$ cat config.mk
export PLATFORM = asap7
export DESIGN_NAME = evm_tally
export DESIGN_NICKNAME = d
export VERILOG_FILES = /design/src/rtl/evm_pkg.sv /design/src/rtl/evm_sat_counter.sv /design/src/rtl/evm_tally.sv
export SDC_FILE = /design/constraint.sdc
export NUM_CORES = 1
export LEC_CHECK = 0
export BUFFER_PORTS_ARGS = -buffer_cell BUFx2_ASAP7_75t_R
export CORE_MARGIN = 1
export CORE_UTILIZATION = 56
export CORNER = TC
export DETAILED_ROUTE_END_ITERATION = 10
export PLACE_DENSITY = 0.87
export SYNTH_ARGS = -nofsm -noshare
export SYNTH_HDL_FRONTEND = slang
export SYNTH_SLANG_ARGS = --single-unit
$ cat constraint.sdc
# times in ps, capacitances in fF
create_clock -name clk -period 410 [get_ports clk]
set_clock_uncertainty 10 [all_clocks]
set_input_delay 102.5 -clock clk [delete_from_list [all_inputs] [get_ports clk]]
set_output_delay 102.5 -clock clk [all_outputs]
set_load 2 [all_outputs]
$ cat src/rtl/evm_pkg.sv
`default_nettype none
// ============================================================================
// evm_pkg : shared poll-session state type and width helpers for evm_tally
// Rev 1.0 : initial release
// ============================================================================
package evm_pkg;

    typedef enum logic [1:0] {
        IDLE = 2'd0,
        OPEN = 2'd1,
        SCAN = 2'd2,
        DONE = 2'd3
    } poll_state_t;

    function automatic int sel_width(input int num_cand);
        return $clog2(num_cand + 1);
    endfunction

    function automatic int tot_width(input int cnt_w, input int num_cand);
        return cnt_w + $clog2(num_cand + 1);
    endfunction

endpackage
`default_nettype wire

$ cat src/rtl/evm_sat_counter.sv
`default_nettype none
// ============================================================================
// evm_sat_counter : per-channel vote counter that sticks at all-ones
// Rev 1.0 : initial release
// ============================================================================
module evm_sat_counter #(
    parameter int W = 8
) (
    input  logic         clk,
    input  logic         rst_n,
    input  logic         clr,
    input  logic         inc,
    output logic [W-1:0] cnt,
    output logic         at_max
);

    logic [W-1:0] cnt_q, cnt_d;

    assign at_max = &cnt_q;
    assign cnt    = cnt_q;

    always_comb begin
        cnt_d = cnt_q;
        if (clr) begin
            cnt_d = '0;
        end else if (inc && !at_max) begin
            cnt_d = cnt_q + W'(1);
        end
    end

    always_ff @(posedge clk or negedge rst_n) begin
        if (!rst_n) begin
            cnt_q <= '0;
        end else begin
            cnt_q <= cnt_d;
        end
    end

endmodule
`default_nettype wire

$ cat src/rtl/evm_tally.sv
`default_nettype none
// ============================================================================
// evm_tally : poll-session vote tally with saturating counters and a
//             sequential winner scan over the eligible candidates
// Rev 1.0 : initial release
// ============================================================================
module evm_tally
    import evm_pkg::*;
#(
    parameter int NUM_CAND = 8,
    parameter int CNT_W    = 8,
    parameter int SEL_W    = sel_width(NUM_CAND),
    parameter int TOT_W    = tot_width(CNT_W, NUM_CAND)
) (
    input  logic             clk,
    input  logic             rst_n,
    input  logic             open_poll,
    input  logic             close_poll,
    input  logic             clear_poll,
    input  logic             vote_valid,
    input  logic [SEL_W-1:0] vote_sel,
    output logic             vote_ready,
    input  logic [SEL_W-1:0] rd_idx,
    output logic [CNT_W-1:0] rd_cnt,
    output logic [TOT_W-1:0] total_votes,
    output logic             sat,
    output logic [1:0]       poll_state,
    output logic             result_valid,
    output logic [SEL_W-1:0] winner_idx,
    output logic [CNT_W-1:0] winner_cnt,
    output logic             tie
);

    localparam int               NUM_CH     = NUM_CAND + 1;
    localparam logic [SEL_W-1:0] c_NOTA_IDX = SEL_W'(NUM_CAND);
    localparam logic [SEL_W-1:0] c_LAST_IDX = SEL_W'(NUM_CAND - 1);

    poll_state_t      state_q,    state_d;
    logic [SEL_W-1:0] scan_idx_q, scan_idx_d;
    logic [SEL_W-1:0] win_idx_q,  win_idx_d;
    logic [CNT_W-1:0] win_cnt_q,  win_cnt_d;
    logic             tie_q,      tie_d;
    logic [TOT_W-1:0] total_q,    total_d;
    logic             sat_q,      sat_d;

    logic [CNT_W-1:0]  w_cnt [NUM_CH];
    logic [NUM_CH-1:0] w_at_max;
    logic [NUM_CH-1:0] w_inc;
    logic              w_accept;
    logic              w_clr;
    logic [SEL_W-1:0]  w_chan;
    logic [CNT_W-1:0]  w_scan_cnt;

    // Out-of-range selectors fold onto the NOTA channel.
    assign w_accept   = vote_valid && (state_q == OPEN);
    assign w_chan     = (vote_sel > c_NOTA_IDX) ? c_NOTA_IDX : vote_sel;
    assign w_clr      = (state_q == DONE) && clear_poll;
    assign w_scan_cnt = w_cnt[scan_idx_q];

    for (genvar i = 0; i < NUM_CH; i++) begin : g_chan
        assign w_inc[i] = w_accept && (w_chan == SEL_W'(i));

        evm_sat_counter #(
            .W(CNT_W)
        ) u_cnt (
            .clk    (clk),
            .rst_n  (rst_n),
            .clr    (w_clr),
            .inc    (w_inc[i]),
            .cnt    (w_cnt[i]),
            .at_max (w_at_max[i])
        );
    end

    always_comb begin
        state_d    = state_q;
        scan_idx_d = scan_idx_q;
        win_idx_d  = win_idx_q;
        win_cnt_d  = win_cnt_q;
        tie_d      = tie_q;
        total_d    = total_q;
        sat_d      = sat_q;
        case (state_q)
            IDLE: begin
                if (open_poll) state_d = OPEN;
            end
            OPEN: begin
                if (w_accept) begin
                    if (w_at_max[w_chan]) sat_d   = 1'b1;
                    else                  total_d = total_q + TOT_W'(1);
                end
                if (close_poll) begin
                    state_d    = SCAN;
                    scan_idx_d = '0;
                end
            end
            SCAN: begin
                // Strict greater-than keeps the lowest index on equal counts.
                if (scan_idx_q == '0) begin
                    win_idx_d = '0;
                    win_cnt_d = w_scan_cnt;
                    tie_d     = 1'b0;
                end else if (w_scan_cnt > win_cnt_q) begin
                    win_idx_d = scan_idx_q;
                    win_cnt_d = w_scan_cnt;
                    tie_d     = 1'b0;
                end else if (w_scan_cnt == win_cnt_q) begin
                    tie_d = 1'b1;
                end
                if (scan_idx_q == c_LAST_IDX) begin
                    state_d = DONE;
                    if (win_cnt_d == '0) tie_d = 1'b1;
                end else begin
                    scan_idx_d = scan_idx_q + SEL_W'(1);
                end
            end
            DONE: begin
                if (clear_poll) begin
                    state_d    = IDLE;
                    scan_idx_d = '0;
                    win_idx_d  = '0;
                    win_cnt_d  = '0;
                    tie_d      = 1'b0;
                    total_d    = '0;
                    sat_d      = 1'b0;
                end
            end
            default: state_d = IDLE;
        endcase
    end

    always_ff @(posedge clk or negedge rst_n) begin
        if (!rst_n) begin
            state_q    <= IDLE;
            scan_idx_q <= '0;
            win_idx_q  <= '0;
            win_cnt_q  <= '0;
            tie_q      <= 1'b0;
            total_q    <= '0;
            sat_q      <= 1'b0;
        end else begin
            state_q    <= state_d;
            scan_idx_q <= scan_idx_d;
            win_idx_q  <= win_idx_d;
            win_cnt_q  <= win_cnt_d;
            tie_q      <= tie_d;
            total_q    <= total_d;
            sat_q      <= sat_d;
        end
    end

    assign vote_ready   = (state_q == OPEN);
    assign result_valid = (state_q == DONE);
    assign poll_state   = state_q;
    assign rd_cnt       = (rd_idx > c_NOTA_IDX) ? '0 : w_cnt[rd_idx];
    assign total_votes  = total_q;
    assign sat          = sat_q;
    assign winner_idx   = win_idx_q;
    assign winner_cnt   = win_cnt_q;
    assign tie          = tie_q;

endmodule
`default_nettype wire

==> summary by stage, run 1 <==
Worst setup path
The worst setup path is launched from a flip-flop. STA puts the critical path data arrival time at 490 ps. The critical path is of the reg2reg type. The worst setup path is captured at a flip-flop.

The highest fanout seen on the critical path is 22. The delay of the slowest cell on the worst path is roughly 60 ps. The cell with the biggest individual delay on the critical path is DFFASRHQNx1_ASAP7_75t_R. The critical path goes through BUFx3, INVx3, AO21x1, AO221x1, BUFx3, OAI22x1, OR4x1, OR4x1, OR4x2, BUFx6f, AO21x1, OAI22x1. STA puts the critical path data required time at 452 ps.

The worst reg-to-reg setup slack is -39 ps. The number of cells on the worst reg-to-reg path is 12.

Clocking
The clock-pin transition on the worst setup and hold timing paths is ~32 ps. At the later pin of the worst-skew pair, clock insertion delay measures 71 ps. The H-tree was split into 3 levels. The number of sinks driven by the clock tree is 104. The clock passes through at most 2 buffers. The cell sitting at the root of the clock tree is a BUFx4_ASAP7_75t_R. The clock buffer count from CTS is 9. The clock tree from TritonCTS is done.

Detailed routing
Dividing the detail-routed via count by the number of cells gives between 7 and 8. The violation count after the first detailed-routing iteration is 260. The total via count in the routed design is 9483. The sum of M4 wire segment lengths after detailed routing is 378 um. The routed length on M2 is 809 um. Once detail routing completed, the nets flagged for antenna violations numbered 0.

The routed design has 2.759 mm of wire. Detailed routing placed a total of 1.481 mm of wire on M3. The average wire length per cell after detail routing is about 2.2 um. The number of iterations in the first detailed-routing pass is 4. For this run, design rule violations remaining after detail routing come to 0.

Layout
In the layout the commonest cells are BUFx3_ASAP7_75t_R (201), DFFASRHQNx1_ASAP7_75t_R (104), TIEHIx1_ASAP7_75t_R (104). Excluding fillers, the count of instances in the completed layout stands at 1269. The total of fill cells in the finished design is 878. The net count of the finished layout is 1177. The final core utilization is 72.62%. The leading cell type in the layout, fill and taps excluded is BUFx3_ASAP7_75t_R. Cells with a size suffix above 1 make up 43.96% of the layout. The number of diodes added for antenna fixing is 0.

Compared with the post-synthesis result, the final layout area differs by 27.66%.

STA
In the finished design, the share of the clock period the worst path needs comes to 109.4%. The tightest slew margin relative to the limit is a little over two fifths. The number of pins exceeding their max-slew limit in the final report is 0. The final critical path time including I/O delays and setup is ~450 ps.

The final hold violation count is 0. The achievable clock frequency is 2.229 GHz. Setup repair after global routing could not meet its margin everywhere. The number of setup violations in the final report is 28.

The pin slew with the least headroom to its limit is 183.8 ps. In the post-route analysis, the smallest setup slack over all paths is -38.55 ps.

Power and ir drop
The clock network is responsible for 11.2% of the overall power. The internal cell power is 0.8357 mW. The power after layout is between 1 and 1.5 mW. The analysis attributes to net switching a power of ~0.65 mW.

Net switching is a little over two fifths of the power. VDD sags by at most 5.313 mV. For this design the static power due to leakage is 127.0 nW.

Registers are responsible for 19.7% of the overall power. The combinational share of power is 69.1%. In this run the power density over the cells is 10670 mW/mm^2.

Synth
A synthesized cell averages 0.1318 um^2. Sequential cells were found to cover 36.27% of the synthesized design area. The cell area after synthesis is 108.7 um^2. In the synthesized netlist the dominant register cell turns out to be DFFASRHQNx1_ASAP7_75t_R. For this run, the number of Yosys warnings is 1. The post-synthesis register bit count is approximately 100. The netlist uses 42 different library cells. The synthesized netlist cell count is 825. The async set-or-reset flop fraction in the synthesized netlist is 100.0%.

Status
The checks that failed: negative setup slack. The flow ran to the end, but the final reports show violations.

Floorplanning
The count of boundary I/O pins is 52. The total area inside the core boundary comes to about 190 um^2. The floorplan die area is roughly 250 um^2.

The initial core utilization is 56.89%. The floorplan has 51 rows. The die is 15.93 um wide.

Measured along the y axis, the die boundary spans 15.93 um.

Flow run
Across the run, the number of max-cap violations was 0.

Placed design
The number of placed instances, taps included, is about 1200. The weighted congestion at the end of routability-driven global placement is between 0.6 and 0.7. The HPWL reported at the end of detailed placement is ~2 mm. The count of buffers added on input and output ports is 51.

Global route
The via count of the first global-routing pass was 8373. Entering global routing, the biggest net connects 67 pins. The first global-routing pass estimated between 4 and 5 mm of wire.

The leftover overflow at the end of global routing is 0. The global-route usage over all layers is 12.85%.

Min path
The worst hold path class is in2async.
==> routing by layer <==
metal | vias up | part of all wire, % | GRT usage [%]
M7 | - | 0 | 0
M6 | 0 | 0 | 0
M2 | 5098 | 29 | 27.78
M1 | 3477 | - | -
M5 | 0 | 3.2 | 3.326
M4 | 91 | 14 | 2.540
M3 | 817 | 54 | 28.52
==> path summary, 6_finish.rpt <==
| check | startpoint | to |
|---|---|---|
| min in group clk | close_poll | poll_state[0] |
| max | scan_idx_q[0] | tie |
| min | rst_n | g_chan[8].u_cnt.cnt[0] |
| max in group asynchronous | rst_n | total_votes[1] |
| min reg2reg | tie | tie |
| max reg2reg | scan_idx_q[0] | tie |
==> flip-flops by register name, indices dropped and copies added (netlist names) <==
signal / flops
g_chan.u_cnt.cnt: 72
poll_state: 2
sat: 1
scan_idx_q: 4
tie: 1
total_votes: 12
winner_cnt: 8
winner_idx: 4
==> synth_stat cells, types with 3 or more instances <==
master,n,share of area (%)
AND2x2_ASAP7_75t_R,82,6.6
AND3x1_ASAP7_75t_R,50,4.0
AO21x1_ASAP7_75t_R,84,6.8
AO21x2_ASAP7_75t_R,8,0.75
AO221x1_ASAP7_75t_R,10,1.3
AO22x1_ASAP7_75t_R,13,1.6
AO31x2_ASAP7_75t_R,8,1.7
AO32x1_ASAP7_75t_R,5,0.54
AOI21x1_ASAP7_75t_R,10,1.1
BUFx2_ASAP7_75t_R,32,2.1
BUFx3_ASAP7_75t_R,3,0.24
DFFASRHQNx1_ASAP7_75t_R,104,36
INVx1_ASAP7_75t_R,78,3.1
NAND2x1_ASAP7_75t_R,42,3.4
NOR2x1_ASAP7_75t_R,36,2.9
OA211x2_ASAP7_75t_R,25,2.7
OA21x2_ASAP7_75t_R,19,1.8
OA222x2_ASAP7_75t_R,3,0.48
OA22x2_ASAP7_75t_R,9,1.2
OAI21x1_ASAP7_75t_R,30,3.2
OAI22x1_ASAP7_75t_R,11,1.5
OR2x2_ASAP7_75t_R,37,3.0
OR3x1_ASAP7_75t_R,41,3.3
OR4x1_ASAP7_75t_R,31,2.9
OR5x1_ASAP7_75t_R,9,0.97
XNOR2x2_ASAP7_75t_R,12,1.8
XOR2x2_ASAP7_75t_R,13,1.9
==> repair_timing <==
action,CTS,global route
pin swaps,14,20
cloned,3,0
setup buffers,46,23
hold buffers,0,0
endpoints found under the setup margin,32,33
endpoints found under the hold margin,0,0
resized for setup,30,9
==> cells by family (layout without fill, tap and decap cells) <==
group	Yosys count	after routing	synth area share, %
and+or+nand+nor	334	334	27.83
AOI/OAI and AO/OA	242	242	25.80
buffers and inverters	118	357	6.210
DFF	104	104	36.27
xor gates and xnor gates	26	26	3.849
other	1	104	0.04024
==> power groups by stage <==
stage	clock (mW)	combinational, mW	sequential [mW]
floorplan	0	0.757	0.302
global placement	0	0.951	0.304
detailed placement	0	0.966	0.305
CTS	0.165	1.00	0.293
global route	0.174	1.06	0.294
finish	0.166	1.02	0.292
==> worst max-delay path, delay by kind of cell, from the launching register on <==
family | cells | cell delay [ps]
simple gates | 3 | 137
buf+inv | 4 | 108
compound gates | 5 | 108
flops | 1 | 62
==> metrics by stage <==
| step | setup slack, ps | TNS, ps | hold slack (ps) | cell area (um^2) |
|---|---|---|---|---|
| after CTS | -34.16 | -482.9 | 45.22 | 136.6 |
| after detailed placement | -45.06 | -852.0 | 50.58 | 129.8 |
| after global placement | -42.77 | -761.2 | 50.39 | 129.8 |
| final | -38.55 | -612.5 | 42.67 | 138.8 |
| after global routing | -43.40 | -773.8 | 43.25 | 138.8 |
| after floorplan | -23.06 | -209.9 | 47.74 | 113.5 |
==> cell type report <==
cell class | count | area (um^2) | share of cell area [%]
Clock inverter | 5 | 0.4957 | 0.3572
Clock buffer | 10 | 1.123 | 0.8090
Tap cell | 102 | 2.974 | 2.143
Inverter | 79 | 3.572 | 2.574
Multi-Input combinational cell | 602 | 62.87 | 45.30
Sequential cell | 104 | 39.42 | 28.41
Timing Repair Buffer | 263 | 23.77 | 17.13
Tie cell | 104 | 4.549 | 3.278
(Power assumes the default switching activity.)
==> run 2: changes to the inputs <==
--- a/config.mk
+++ b/config.mk
@@ -11,6 +11,7 @@
 export CORNER = TC
 export DETAILED_ROUTE_END_ITERATION = 10
 export PLACE_DENSITY = 0.87
+export REMOVE_ABC_BUFFERS = 1
 export SYNTH_ARGS = -nofsm -noshare
 export SYNTH_HDL_FRONTEND = slang
 export SYNTH_SLANG_ARGS = --single-unit
==> summary by stage, run 2 (same netlist as run 1, synthesis figures left out) <==
STA
The pin slew with the least headroom to its limit is 276.0 ps (+92.15 ps). The achievable clock frequency is 2.223 GHz (-0.27%). Setup repair after global routing could not meet its margin everywhere.

The final period utilization was 109.7% (+0.29 points). The final critical path time including I/O delays and setup is 449.8 ps (+1.200 ps). The final worst setup slack is -39.75 ps (-1.200 ps). The tightest slew margin relative to the limit is 13.75% (-29 points).

The number of pins exceeding their max-slew limit in the final report was 0 (unchanged). The number of setup violations in the final report is 20 (-29%). The final hold violation count is 0 (unchanged).

Worst setup path
The type of origin of the critical path is a flip-flop. The worst endpoint data arrival time is 493 ps (+3 ps). The critical path data required time came to 453 ps (+2 ps).

The worst setup path is captured at a flip-flop. The highest fanout seen on the critical path came to 12 (-45%). The type of the worst setup path is reg2reg. The worst reg-to-reg setup slack is -40 ps (about the same). The number of cells on the worst reg-to-reg path is 14 (+2).

Global route
The via count of the first global-routing pass is 8239 (-1.6%). The leftover overflow at the end of global routing was 0 (unchanged). The global-route usage over all layers is 12.71% (-0.13 points). The first-pass GRT wire length came to 4.097 mm (-0.49%). The maximum number of pins on one net before global-route repair is 105 (+57%).

Layout
The total non-filler cell area in the finished layout is 136.1 um^2 (-1.9%). The final net count is 1143 (-2.9%). The flip-flop count of the largest register after layout is 72 (unchanged). The non-filler instance count after layout is 1235 (-2.7%).

The growth of design area from synthesis to finish is 25.17%. The final core utilization was 71.21% (-1.4 points). The fraction of layout cells with a size suffix above 1 is 42.01% (-1.9 points). In the layout the commonest cells are BUFx3_ASAP7_75t_R (167), DFFASRHQNx1_ASAP7_75t_R (104), TIEHIx1_ASAP7_75t_R (104). The leading cell type in the layout, fill and taps excluded is BUFx3_ASAP7_75t_R. The number of diodes added for antenna fixing is 0 (unchanged).

Detailed routing
The DRC violation count after routing is 0 (unchanged). The number of iterations in the first detailed-routing pass came to 4 (unchanged). The average wire length per cell after detail routing came to 2.151 um (-1.0%).

The total via count in the routed design was 9368 (-1.2%). The number of antenna-violating nets in the routed design came to 0 (unchanged). The violation count after the first detailed-routing iteration is 270 (+3.8%).

The sum of routed wire length over all layers came to 2.657 mm (-3.7%). The via density per instance is 7.585 (+1.5%).

Status
The flow ran to the end, but the final reports show violations. The checks that failed: negative setup slack.

Min path
The worst hold path class is in2async.

Floorplanning
The core area came to 191.1 um^2 (unchanged). The count of boundary I/O pins came to 52 (unchanged). The initial core utilization is 56.89% (unchanged). The floorplan die area came to 253.8 um^2 (unchanged). The floorplan die height is 15.93 um (unchanged). The number of core rows is 51 (unchanged). The overall die width was 15.93 um (unchanged).

Clocking
The number of hold buffers added after cts is 0 (unchanged). The total number of H-tree levels was 3 (unchanged). The number of sinks driven by the clock tree is 104 (unchanged). The clock-pin transition on the worst setup and hold timing paths is 32 ps (about the same). The clock buffer count from CTS is 9 (unchanged). The clock insertion delay at the later pin of the skew report came to 71 ps (about the same). The tree is rooted in a BUFx4_ASAP7_75t_R. The maximum clock insertion buffer count is 2 (unchanged). The clock tree from TritonCTS is done.

Placed design
The worst setup slack after placement came to -34.89 ps (+10.17 ps). The weighted congestion at the end of routability-driven global placement came to 0.6351 (+1.9%). The HPWL reported at the end of detailed placement is 1.969 mm (-3.8%). The number of port buffers is 51 (unchanged). The standard cell area after detailed placement is 129.7 um^2 (about the same). The cell total after placement is 1180 (-0.17%).

Power and ir drop
The worst ir drop on vdd is 5.696 mV (+7.2%). The power density of the placed cells is 10950 mW/mm^2 (+2.6%). The power after layout is 1.491 mW (+0.62%). The leakage dissipation is 119.8 nW (-5.7%).

Flow run
The max-capacitance violation count is 0 (unchanged).
-- run 2: changes by cell type in the layout (fill, tap and decap cells not counted), moves of 2 or more --
cell / previous run / this run
INVx6_ASAP7_75t_R: 2 / 0
BUFx3_ASAP7_75t_R: 201 / 167
AO22x2_ASAP7_75t_R: 5 / 0
INVx5_ASAP7_75t_R: 0 / 2
AO22x1_ASAP7_75t_R: 8 / 13
-- run 2: metal layers --
| layer | part of all wire, % | wire length, um | vias up | GRT usage, % |
|---|---|---|---|---|
| M7 | 0 | 0 | - | 0 |
| M6 | 0 | 0 | 0 | 0 |
| M5 | 2.4 | 64 | 0 | 2.425 |
| M4 | 15 | 387 | 67 | 2.367 |
| M3 | 52 | 1382 | 812 | 27.47 |
| M2 | 31 | 822 | 5081 | 29.36 |
| M1 | - | - | 3408 | - |
-- run 2: final timing paths --
kind,startpoint,end
worst max register to register,scan_idx_q[0],winner_cnt[0]
max in group asynchronous,rst_n,g_chan[3].u_cnt.cnt[7]
worst max-delay path,scan_idx_q[0],winner_cnt[0]
min in group clk,total_votes[9],total_votes[9]
worst min register to register,total_votes[9],total_votes[9]
worst min-delay path,rst_n,total_votes[11]
-- run 2: area by class of cell --
| class | count | area, um^2 |
|---|---|---|
| tie cells | 104 | 4.549 |
| clock buffers | 10 | 0.9914 |
| well taps | 102 | 2.974 |
| inverters | 79 | 3.587 |
| fillers | 961 | 55.02 |
| multi-input cells | 602 | 62.93 |
| repair buffers | 229 | 20.89 |
| flip-flops and latches | 104 | 39.42 |
| clock inverters | 5 | 0.7290 |
-- run 2: repair_timing --
item                                    4_1_cts  5_1_grt
gates resized for setup                      25        8
setup buffers                                28       13
endpoints found under the setup margin       23       30
pin swaps                                    11        9
cloned                                        0        1
-- run 2: power by group --
part	switching, mW	internal (mW)
clock network	0.108	0.0501
logic	0.505	0.534
registers	0.0420	0.252
-- run 2: per-stage QoR --
stage | hold slack [ps] | setup TNS (ps)
after floorplan | 47.74 | -5108
after global placement | 49.74 | -622.0
after detailed placement | 50.68 | -704.6
after CTS | 45.32 | -533.5
after global routing | 28.94 | -803.2
final | 29.12 | -579.5
-- run 2: worst max-delay path, cell delays in order, from the launching register on --
cell and delay, ps:
DFFASRHQNx1_ASAP7_75t_R 64, BUFx6f_ASAP7_75t_R 29, BUFx12f_ASAP7_75t_R 23, AND2x4_ASAP7_75t_R 19
AO21x1_ASAP7_75t_R 17, AO221x1_ASAP7_75t_R 32, BUFx3_ASAP7_75t_R 23, OAI22x1_ASAP7_75t_R 12
OR4x1_ASAP7_75t_R 39, OR4x1_ASAP7_75t_R 43, BUFx3_ASAP7_75t_R 21, OAI21x1_ASAP7_75t_R 26
BUFx3_ASAP7_75t_R 32, AO31x2_ASAP7_75t_R 23, AO21x2_ASAP7_75t_R 16
==> run 3: changes to the inputs <==
--- a/config.mk
+++ b/config.mk
@@ -7,10 +7,11 @@
 export LEC_CHECK = 0
 export BUFFER_PORTS_ARGS = -buffer_cell BUFx2_ASAP7_75t_R
 export CORE_MARGIN = 1
-export CORE_UTILIZATION = 56
+export CORE_UTILIZATION = 32
 export CORNER = TC
 export DETAILED_ROUTE_END_ITERATION = 10
-export PLACE_DENSITY = 0.87
+export PLACE_DENSITY = 0.59
+export RECOVER_POWER = 50
 export REMOVE_ABC_BUFFERS = 1
 export SYNTH_ARGS = -nofsm -noshare
 export SYNTH_HDL_FRONTEND = slang
==> summary by stage, run 3 (same netlist as run 1, synthesis figures left out) <==
Placed design
The HPWL reported at the end of detailed placement is 2.220 mm (+13%). The number of port buffers is 51 (unchanged). The weighted congestion at the end of routability-driven global placement came to 0.6381 (+0.47%). The standard cell area after detailed placement is 131.5 um^2 (+1.4%).

Detailed routing
The number of antenna-violating nets in the routed design came to 0 (unchanged). The M3 wire length was 1.388 mm (+0.43%). The total via count in the routed design came to 9110 (-2.8%). After detailed routing, no signal wire sits above M6.

The average wire length per cell after detail routing came to 2.259 um (+5.0%). The via density per instance is 7.073 (-6.8%). The DRC violation count after routing is 0 (unchanged). The violation count after the first detailed-routing iteration is 195 (-28%). The sum of M4 wire segment lengths after detailed routing is 303 um (-22%). The sum of routed wire length over all layers is 2.910 mm (+9.5%).

The number of iterations in the first detailed-routing pass is 4 (unchanged). The routed length on M2 is 1.163 mm (+41%).

Power and ir drop
The worst ir drop on vdd was 4.967 mV (-13%). The power after layout is 1.504 mW (+0.88%). The power density of the placed cells came to 10800 mW/mm^2 (-1.4%).

The leakage dissipation is 124.2 nW (+3.7%).

Worst setup path
The worst reg-to-reg setup slack is -34 ps (+6 ps). The signal on the critical path passes through BUFx6f, BUFx12f, AND2x4, AO21x1, AO22x2, OA21x2, OR4x1, OR4x1, OR4x1, BUFx3, BUFx6f, AO31x2, AO21x2. The family of cells with the greatest summed delay on the critical path is simple AND/OR/NAND/NOR gates. The critical path in this run is classified as reg2reg. The number of cells on the worst reg-to-reg path came to 13 (-1). The critical path data required time was 467 ps (+14 ps). The cell with the biggest individual delay on the critical path is DFFASRHQNx1_ASAP7_75t_R.

The worst endpoint data arrival time was 501 ps (+8 ps). The total buffers and inverters traversed by the critical path is 4 (-1). The delay of the slowest cell on the worst path is 73 ps (+9 ps).

The endpoint identified for the worst register-to-register timing path is winner_cnt[7]. The worst setup path is launched from a flip-flop. In this design, the critical path's most frequently occurring cell is OR4x1_ASAP7_75t_R.

The startpoint of the worst-slack reg-to-reg timing path is scan_idx_q[0]. The highest fanout seen on the critical path is 6 (-6). The element type at the critical path end is a flip-flop.

Clocking
The total number of H-tree levels is 3 (unchanged). The number of sinks driven by the clock tree is 104 (unchanged). The maximum clock insertion buffer count was 2 (unchanged). The clock insertion delay at the later pin of the skew report is 71 ps (about the same). The clock buffer count from CTS was 9 (unchanged).

The clock tree from TritonCTS is done. The clock-pin transition on the worst setup and hold timing paths is 32 ps (about the same). The number of hold buffers added after cts was 0 (unchanged).

The root buffer cell chosen for the clock tree is BUFx4_ASAP7_75t_R.

Floorplanning
The floorplan die height is 20.43 um (+28%). The count of boundary I/O pins is 52 (unchanged). The number of core rows is 67 (+31%). The initial core utilization came to 32.73% (-24 points).

The core area came to 332.1 um^2 (+74%). The floorplan die area was 417.4 um^2 (+64%). The overall die width is 20.43 um (+28%).

Layout
The number of diodes added for antenna fixing is 0 (unchanged). The flip-flop count of the largest register after layout is 72 (unchanged). The leading cell type in the layout, fill and taps excluded is BUFx3_ASAP7_75t_R. In the layout the commonest cells are BUFx3_ASAP7_75t_R (176), DFFASRHQNx1_ASAP7_75t_R (104), TIEHIx1_ASAP7_75t_R (104). The growth of design area from synthesis to finish is 28.03%.

The final net count is 1163 (+1.7%). The total of fill cells in the finished design is 1676 (+74%). The final core utilization is 41.91% (-29 points). The fraction of layout cells with a size suffix above 1 is 42.98% (+0.97 points).

The total non-filler cell area in the finished layout was 139.2 um^2 (+2.3%).

Global route
The via count of the first global-routing pass came to 8001 (-2.9%). The leftover overflow at the end of global routing is 0 (unchanged). The maximum number of pins on one net before global-route repair came to 67 (-36%). The global-route usage over all layers was 8.481% (-4.2 points). The first-pass GRT wire length came to 4.394 mm (+7.2%).

Flow run
The max-capacitance violation count is 0 (unchanged).

STA
The final period utilization was 108.2% (-1.5 points). The number of pins exceeding their max-slew limit in the final report is 0 (unchanged). The final worst setup slack is -33.52 ps (+6.228 ps). The pin slew with the least headroom to its limit is 258.2 ps (-17.80 ps). Setup repair after global routing could not meet its margin everywhere. The achievable clock frequency was 2.255 GHz (+1.4%). The number of setup violations in the final report is 20 (unchanged). The worst hold margin is 30.15 ps (+1.025 ps). The final hold violation count is 0 (unchanged). The tightest slew margin relative to the limit is 19.31% (+5.6 points).

The final critical path time including I/O delays and setup is 443.5 ps (-6.228 ps).

Status
The run finished, with violations left. The checks that failed: negative setup slack.

Min path
The path class of the tightest hold or removal check is in2async.
run 3: cell count changes in the layout (fill, tap and decap cells not counted), moves of 3 or more:
cell,before,now
INVx2_ASAP7_75t_R,6,3
BUFx2_ASAP7_75t_R,42,48
INVx1_ASAP7_75t_R,72,75
BUFx3_ASAP7_75t_R,167,176
run 3: final cells by class:
class	count	area (um^2)	area share, %
multi-input cells	602	63.16	45.38
flip-flops and latches	104	39.42	28.33
repair buffers	249	22.60	16.24
tie cells	104	4.549	3.268
well taps	134	3.907	2.807
inverters	79	3.572	2.567
clock buffers	11	1.298	0.9323
clock inverters	5	0.6707	0.4819
run 3: per-stage QoR:
step	cells	worst slack, ps	setup TNS [ps]
after global routing	1288	-41.80	-748.5
final	1288	-33.52	-540.7
after CTS	1280	-38.14	-600.2
after global placement	1222	-31.43	-656.5
after floorplan	889	-173.9	-5108
after detailed placement	1222	-32.79	-702.4
run 3: what timing repair did:
action | CTS | global route
endpoints found under the setup margin | 31 | 33
resized for setup | 32 | 5
setup buffers | 37 | 10
gates cloned | 5 | 0
pin swaps | 24 | 21
run 3: worst max-delay path by stage:
stage	start	to	slack, ps	depth (start not counted)
final	scan_idx_q[0]	winner_cnt[7]	-34	13
after floorplan	scan_idx_q[0]	winner_idx[0]	-174	9
after detailed placement	scan_idx_q[0]	tie	-33	12
after CTS	scan_idx_q[0]	winner_cnt[3]	-38	13
after global routing	scan_idx_q[0]	winner_cnt[5]	-42	13
after global placement	rd_idx[0]	rd_cnt[1]	-31	9
run 3: metal layers:
layer / global-route usage [%] / vias to the layer above
M4: 2.312 / 59
M3: 16.68 / 538
M1: - / 3448
M7: 0 / -
M5: 1.348 / 2
M6: 0 / 0
M2: 21.00 / 5063
run 3: power by group:
part           total (mW)  internal [mW]  switching, mW
Clock               0.175         0.0649          0.110
Combinational        1.04          0.538          0.500
Sequential          0.290          0.252         0.0383
